<file path="config.mk">
export PLATFORM = asap7
export DESIGN_NAME = imem_uart_loader
export DESIGN_NICKNAME = d
export VERILOG_FILES = /design/src/rtl/imem_uart_loader.sv
export SDC_FILE = /design/constraint.sdc
export NUM_CORES = 1
export LEC_CHECK = 0
export BUFFER_PORTS_ARGS = -buffer_cell BUFx2_ASAP7_75t_R
export CORE_MARGIN = 1.2
export CORE_UTILIZATION = 40
export CORNER = WC
export DETAILED_ROUTE_END_ITERATION = 10
export GPL_TIMING_DRIVEN = 0
export PLACE_DENSITY = 0.67
export RECOVER_POWER = 100
export SLEW_MARGIN = 20
export SYNTH_ARGS = -nofsm -noshare
export SYNTH_HDL_FRONTEND = slang
export SYNTH_SLANG_ARGS = --single-unit
</file>
<file path="constraint.sdc">
# times in ps, capacitances in fF
create_clock -name clk -period 690 [get_ports clk]
set_input_delay 138 -clock clk [delete_from_list [all_inputs] [get_ports clk]]
set_output_delay 138 -clock clk [all_outputs]
set_load 1 [all_outputs]
</file>
<file path="src/rtl/imem_uart_loader.sv">
// imem_uart_loader
//   Writer side of the 16-bit CPU's instruction memory. It parses load frames
//   from the UART byte stream:
//     SYNC, ADDR_H, ADDR_L, CNT_H, CNT_L, {D_H, D_L} x CNT, CHK
//   It issues one write per 16-bit word and holds the CPU while a frame is open.
//
// Ports
//   clk        system clock, rising edge
//   reset_n    asynchronous active-low reset
//   rx_data    received byte from uart_rx
//   rx_valid   1-cycle strobe qualifying rx_data
//   wr_en      instruction memory write enable (1-cycle pulse)
//   wr_addr    instruction memory write address
//   wr_data    instruction word to write
//   cpu_hold   high while a frame is in progress
//   load_done  1-cycle pulse: frame complete, checksum good
//   load_err   1-cycle pulse: checksum mismatch or inter-byte timeout
module imem_uart_loader #(
   parameter int          ADDR_W      = 12,
   parameter int          TIMEOUT_CYC = 100000,
   parameter logic [7:0]  SYNC_BYTE   = 8'hA5
) (
   input  logic              clk,
   input  logic              reset_n,
   input  logic [7:0]        rx_data,
   input  logic              rx_valid,
   output logic              wr_en,
   output logic [ADDR_W-1:0] wr_addr,
   output logic [15:0]       wr_data,
   output logic              cpu_hold,
   output logic              load_done,
   output logic              load_err
);

   localparam int TW = $clog2(TIMEOUT_CYC + 1);

   typedef enum logic [2:0] {
      S_IDLE, S_ADDR_H, S_ADDR_L, S_CNT_H, S_CNT_L, S_DATA_H, S_DATA_L, S_CHK
   } state_t;

   state_t        state, state_nxt;
   logic [7:0]    hi_byte;     // high byte of the field being assembled
   logic [15:0]   remaining;   // words still to receive
   logic [7:0]    chk;         // running XOR of bytes after SYNC
   logic [TW-1:0] tmo_cnt;
   logic          timeout;
   logic [15:0]   field;

   assign field    = {hi_byte, rx_data};
   assign cpu_hold = (state != S_IDLE);

   // Fires on the cycle the counter would reach TIMEOUT_CYC; a byte arriving
   // in that same cycle takes priority and suppresses the timeout.
   assign timeout = (state != S_IDLE) && !rx_valid &&
                    (tmo_cnt == TW'(TIMEOUT_CYC - 1));

   always_ff @(posedge clk or negedge reset_n) begin
      if (!reset_n) state <= S_IDLE;
      else          state <= state_nxt;
   end

   always_comb begin
      state_nxt = state;
      if (timeout) begin
         state_nxt = S_IDLE;
      end else if (rx_valid) begin
         case (state)
            S_IDLE:   if (rx_data == SYNC_BYTE) state_nxt = S_ADDR_H;
            S_ADDR_H: state_nxt = S_ADDR_L;
            S_ADDR_L: state_nxt = S_CNT_H;
            S_CNT_H:  state_nxt = S_CNT_L;
            S_CNT_L:  state_nxt = (field != 16'd0) ? S_DATA_H : S_CHK;
            S_DATA_H: state_nxt = S_DATA_L;
            S_DATA_L: state_nxt = (remaining == 16'd1) ? S_CHK : S_DATA_H;
            S_CHK:    state_nxt = S_IDLE;
            default:  state_nxt = S_IDLE;
         endcase
      end
   end

   always_ff @(posedge clk or negedge reset_n) begin
      if (!reset_n) begin
         wr_en     <= 1'b0;
         wr_addr   <= '0;
         wr_data   <= '0;
         load_done <= 1'b0;
         load_err  <= 1'b0;
         hi_byte   <= '0;
         remaining <= '0;
         chk       <= '0;
         tmo_cnt   <= '0;
      end else begin
         wr_en     <= rx_valid && (state == S_DATA_L);
         load_done <= rx_valid && (state == S_CHK) && (rx_data == chk);
         load_err  <= timeout || (rx_valid && (state == S_CHK) && (rx_data != chk));

         if (rx_valid || timeout || state == S_IDLE) tmo_cnt <= '0;
         else                                         tmo_cnt <= tmo_cnt + 1'b1;

         // Post-increment after each write; wraps naturally at 2^ADDR_W.
         // Cannot collide with the ADDR_L load because bytes are never
         // on consecutive cycles.
         if (wr_en) wr_addr <= wr_addr + 1'b1;

         if (rx_valid) begin
            case (state)
               S_IDLE: chk <= '0;
               S_ADDR_H, S_CNT_H, S_DATA_H: begin
                  hi_byte <= rx_data;
                  chk     <= chk ^ rx_data;
               end
               S_ADDR_L: begin
                  wr_addr <= field[ADDR_W-1:0];
                  chk     <= chk ^ rx_data;
               end
               S_CNT_L: begin
                  remaining <= field;
                  chk       <= chk ^ rx_data;
               end
               S_DATA_L: begin
                  wr_data   <= field;
                  remaining <= remaining - 1'b1;
                  chk       <= chk ^ rx_data;
               end
               default: ;
            endcase
         end
      end
   end

endmodule
</file>
==> impl_metrics.toml, run 1 <==
[logic_synthesis]
synth_area_um2 = 65.86
netlist_instances = 455
synthDistinctLibCells = 33
synth_top_area_share_pct = 47.78
ys_ff_latch = 83
synth_area_leader_cell = "DFFASRHQNx1"
synth.area.top_cells = "DFFASRHQNx1 (48%), AO21x1 (5.7%), NAND2x1 (4.3%)"
ys_seq_area_share_pct = 47.78
ys_warn_count = 1
syn_avg_cell_area_um2 = 0.1447

[sta]
min_period_ps = 554.9
maxSlewViolCount = 0
hold_viol_final = 0
clock_skew_ps = 6.545
worst_slack_ps = 135.1
whs_ps = 63.25
setup_tns_ps = 0
clock.fmax_mhz = 1802
maxSlewHeadroom_pct = 17.91
tightest_slew_ps = 262.7
setup_viol_count_final = 0
rsz0062_at_grt = "false"
fin_crit_sh_pct = 80.42

[die]
fp-row-count = 46
die_area_um2 = 232.0
die_h_um = 15.23
core_area_um2 = 158.3
initial_core_util_pct = 41.61
boundaryPins = 43
die-width_um = 15.23

[clock_tree]
root_buffer = "BUFx4"
clk_latency_ps = 94
clk_path_buf_depth = 2
cts_setup_buffers = 0
htreeDepth = 3
cts_tree = "done"
cts_resized = 0
cts_hold_buf = 0
cts.clk_slew.worst_paths_ps = 39
clock-sinks = 83
numCtsBuffers = 9

[drt]
wl_per_cell_um = 1.953
via_count = 4617
dr.pass1.iters = 4
drt_drc_violations_left = 0
ant_nets = 0
drt-initial-drc-count = 149
drt-total-wl_um = 1328
viasPerCell = 6.790

[cells_and_area]
final_util_pct = 48.30
drive_gt1_share_pct = 27.04
syn_to_final_growth_pct = 16.07
nets = 595
antennaDiodeCount = 0
layout_common_cells = "DFFASRHQNx1 (83), TIEHIx1 (83), BUFx2 (64)"

[worst_setup_path]
required_ps = 755
crit_path_end_kind = "flop"
worstPathMaxFanout = 10
worst-setup-path-type = "flop to flop"
cp_data_arrival_time_ps = 620
cp-start-kind = "flop"

[placed_design]
hpwl_um = 960.3
place_ws_ps = 156.4
gp_congestion = 0.5549
port-buffer-count = 34

[pwr]
vdd_drop_max_v = 0.001540
p_per_area_nw_per_um2 = 6390
combPwrFrac_pct = 43.6
power_frac_clock_pct = 14.7
netSwitchingFraction_pct = 37.01
p_sw_w = 0.0001808
power.leakage_nw = 693.1
internal_power_w = 0.0003070
seq_power_share_pct = 41.7

[global_route]
m4_usage_pct = 1.831
grt_util_m3_pct = 13.99
gr-total-overflow = 0
grt_max_degree = 39
grt-busiest-layer = "M2"
grt_pass1_wl_um = 2134
first_global_vias = 4307
grt.total_usage_pct = 7.179
use_m2_pct = 17.23

[outcome]
run_status = "complete, no violations"

[run]
maxCapViolations = 0

[min_path]
hp-class = "primary input to async pin"
[flip-flops by register name (all words and copies together) (netlist names)]
signal     cells
state          3
load_done      1
load_err       1
wr_addr       12
wr_data       16
hi_byte        8
wr_en          1
tmo_cnt       17
remaining     16
chk            8
[stage by stage]
stage	instances	power [W]	cell area, um^2
after floorplan	537	0.0003721	69.44
after global placement	663	0.0004174	74.61
after detailed placement	665	0.0004206	75.23
after CTS	680	0.0004919	77.01
after global routing	680	0.0005080	76.44
final	680	0.0004885	76.44
[per-layer routing]
layer | wire (um) | vias up | part of all wire, %
M4 | 117 | 32 | 8.8
M2 | 529 | 2629 | 40
M5 | 31 | 0 | 2.3
M6 | 0 | 0 | 0
M3 | 650 | 245 | 49
M7 | 0 | - | 0
M1 | - | 1711 | -
[synth_stat cells, drive strengths merged]
library cell	number
OA21	25
OR2	8
OAI21	12
OR4	3
DFFASRHQN	83
NAND2	32
XOR2	11
NOR3	1
OR5	4
AND5	5
AOI22	2
BUF	28
INV	54
OR3	18
AOI211	1
AO21	43
TIEHI	1
OAI22	14
NOR2	17
OA211	1
AND4	16
AO32	2
AND3	26
XNOR2	9
AND2	25
AO22	7
AOI21	7
[final cells by class]
| class | instances | area [um^2] |
|---|---|---|
| buffer | 28 | 2.056 |
| clock buffer | 13 | 1.575 |
| clock inverter | 2 | 0.2041 |
| fill | 839 | 81.84 |
| inverter | 54 | 2.362 |
| multi-input combinational | 289 | 29.85 |
| sequential | 83 | 31.46 |
| tap | 92 | 2.683 |
| tie | 83 | 3.630 |
| timing repair buffer | 36 | 2.624 |
[kinds of logic after synthesis]
kind of cell / share of synthesized area [%]
AND/OR/NAND/NOR: 21.83
AO/OA/AOI/OAI: 18.68
flip-flops: 47.78
buffers and inverters: 6.752
XOR/XNOR: 4.893
other: 0.06642
[power groups by stage]
stage,Sequential (W),Combinational (W),Clock (W)
4_1_cts,0.000203,0.000215,0.0000730
6_report,0.000204,0.000213,0.0000720
5_1_grt,0.000207,0.000225,0.0000765
2_1_floorplan,0.000200,0.000173,0
3_5_place_dp,0.000206,0.000214,0
3_3_place_gp,0.000205,0.000212,0
[critical path, stage by stage, from the launching register on]
cell         delay, ps
DFFASRHQNx1         87
BUFx2               50
NOR2x1              52
AND2x2              56
NAND2x1             65
INVx1               68
BUFx2               74
NAND2x1             29
OA21x2              36
[worst paths after layout]
| kind | slack, ps | from | end | cells after the start |
|---|---|---|---|---|
| setup / recovery | 135 | state[1]$_DFFE_PN0P_ | wr_data[11]$_DFFE_PN0P_ | 8 |
| hold / removal | 63 | reset_n | wr_addr[1]$_DFF_PN0_ | 1 |
| setup reg to reg | 135 | state[1]$_DFFE_PN0P_ | wr_data[11]$_DFFE_PN0P_ | 8 |
| hold reg to reg | 91 | remaining[12]$_DFFE_PN0P_ | remaining[12]$_DFFE_PN0P_ | 1 |
| max in group asynchronous | 295 | reset_n | remaining[15]$_DFFE_PN0P_ | 3 |
| min in group clk | 91 | remaining[12]$_DFFE_PN0P_ | remaining[12]$_DFFE_PN0P_ | 1 |
(Power assumes the default switching activity.)
==> run 2: changes to the inputs <==
Clock period 690 ps to 550 ps, I/O delays scaled along.
==> run 2 against run 1 <==
  * Sequential share of layout area barely moved
  * Global-route usage did not move
  * Fmax rose by 8.8%
  * First-iteration DRC count fell by 2.7%
  * Worst setup slack got worse by 95 ps
  * Cell area rose by 0.11%
  * Critical path depth did not move
  * Non-clock buffer count did not move
  * Core utilization rose by 0.055 points
  * Power rose by 26%
  * Count of clock-buffer cells in the layout did not move
  * Register-to-register slack got worse by 95 ps
  * Highest routed layer unchanged
==> impl_metrics.toml, run 2 (same netlist as run 1, synthesis figures left out) <==
[run]
maxCapViolations = 0

[placed_design]
hpwl_um = 960.3
place_ws_ps = 43.95
port-buffer-count = 34
placed_cells_incl_taps = 665
gp_congestion = 0.5549

[clock_tree]
htreeDepth = 3
clk_latency_ps = 94
cts_resized = 0
cts_setup_buffers = 0
cts_hold_buf = 0
clk_path_buf_depth = 2
numCtsBuffers = 9
clock-sinks = 83
root_buffer = "BUFx4"
cts.clk_slew.worst_paths_ps = 39
cts_tree = "done"

[drt]
drt-initial-drc-count = 145
wl_m2_um = 526
viasPerCell = 6.788
drt-total-wl_um = 1322
m3WireLength_um = 646
via_count = 4616
highest_layer = "M5"
wl_m4_um = 117
wl_per_cell_um = 1.944
dr.pass1.iters = 3
drt_drc_violations_left = 0
ant_nets = 0

[cells_and_area]
drive_gt1_share_pct = 27.21
regMostFlops = "tmo_cnt"
antennaDiodeCount = 0
fillers = 836
final_util_pct = 48.35
layout_common_cells = "DFFASRHQNx1 (83), TIEHIx1 (83), BUFx2 (62)"
final_cells = 680
nets = 595
largest_reg_flops = 17
reg_top3 = "tmo_cnt: 17 flops, remaining: 16 flops, wr_data: 16 flops"
syn_to_final_growth_pct = 16.21

[sta]
tightest_slew_ps = 264.3
fin_crit_sh_pct = 92.72
hold_viol_final = 0
setup_tns_ps = 0
clock.fmax_mhz = 1961
maxSlewViolCount = 0
setup_viol_count_final = 0
rsz0062_at_grt = "false"
min_period_ps = 509.9
clock_skew_ps = 6.602
worst_slack_ps = 40.07
maxSlewHeadroom_pct = 17.41

[pwr]
power.leakage_nw = 695.7
combPwrFrac_pct = 43.7
power_frac_clock_pct = 14.7
internal_power_w = 0.0003858
p_per_area_nw_per_um2 = 8021
p_total_w = 0.0006139
netSwitchingFraction_pct = 37.04
p_sw_w = 0.0002274
seq_power_share_pct = 41.6
vdd_drop_max_v = 0.001933

[worst_setup_path]
rrSetupSlack_ps = 40
cp-start-kind = "flop"
critPathTopFamily = "buffers and inverters"
critPathMaxStageDelay_ps = 88
path_buf_inv = 3
regToRegStartpoint = "state[1]$_DFFE_PN0P_"
cp_common_cell = "NAND2x1"
r2r-end = "wr_data[14]$_DFFE_PN0P_"
worst-setup-path-type = "flop to flop"
crit_cells = 8
cpMaxStageDelayCell = "DFFASRHQNx1"
r2r_cells = 8
required_ps = 616
worstPathMaxFanout = 10
cp_cell_sequence = "BUFx3 > NOR2x2 > AND2x2 > NAND2x1 > INVx1 > BUFx2 > NAND2x1 > OA21x2"
cp_data_arrival_time_ps = 576
crit_path_end_kind = "flop"

[die]
fp-row-count = 46
core_area_um2 = 158.3
initial_core_util_pct = 41.61
die_area_um2 = 232.0
die-width_um = 15.23
boundaryPins = 43
die_h_um = 15.23

[min_path]
hp-class = "primary input to async pin"

[global_route]
first_global_vias = 4307
gr-total-overflow = 0
grt.total_usage_pct = 7.179
grt_max_degree = 39
grt_pass1_wl_um = 2134

[outcome]
run_status = "complete, no violations"
==> run 2: cell types whose count changed in the layout (fill, tap and decap cells not counted) <==
cell,delta
BUFx2,-2
BUFx3,+2
NOR2x1,-1
NOR2x2,+1
==> run 2: worst max path at each step <==
stage / from / endpoint
after CTS: state[1]$_DFFE_PN0P_ / wr_data[14]$_DFFE_PN0P_
final: state[1]$_DFFE_PN0P_ / wr_data[14]$_DFFE_PN0P_
after floorplan: tmo_cnt[0]$_DFF_PN0_ / tmo_cnt[14]$_DFF_PN0_
after global routing: state[2]$_DFFE_PN0P_ / wr_data[14]$_DFFE_PN0P_
after detailed placement: state[1]$_DFFE_PN0P_ / wr_data[14]$_DFFE_PN0P_
after global placement: state[2]$_DFFE_PN0P_ / wr_data[14]$_DFFE_PN0P_
==> run 2: cell type report <==
| type | instances | area (um^2) | area share (%) |
|---|---|---|---|
| clock buffers | 13 | 1.575 | 2.058 |
| clock inverters | 2 | 0.2041 | 0.2667 |
| inverters | 54 | 2.362 | 3.086 |
| repair buffers | 36 | 2.624 | 3.429 |
| tie cells | 83 | 3.630 | 4.744 |
| well taps | 92 | 2.683 | 3.505 |
| plain buffers | 28 | 2.085 | 2.724 |
| multi-input cells | 289 | 29.90 | 39.07 |
| flip-flops and latches | 83 | 31.46 | 41.11 |
==> run 2: through the flow <==
stage	hold WS (ps)	instance area [um^2]
floorplan	81.75	69.44
global placement	88.99	74.61
detailed placement	90.34	75.23
CTS	15.18	77.01
global route	32.34	76.53
finish	34.84	76.53
==> run 2: metal layers <==
metal	up-vias	track usage, %
M3	244	13.99
M5	0	2.050
M4	32	1.831
M6	0	0
M1	1711	-
M2	2629	17.23
M7	-	0
==> run 2: power groups by stage <==
| stage | clock [W] | combinational, W | sequential (W) |
|---|---|---|---|
| finish | 0.0000903 | 0.000268 | 0.000255 |
| global route | 0.0000960 | 0.000283 | 0.000259 |
| CTS | 0.0000916 | 0.000270 | 0.000255 |
| detailed placement | 0 | 0.000269 | 0.000259 |
| global placement | 0 | 0.000266 | 0.000258 |
| floorplan | 0 | 0.000216 | 0.000250 |
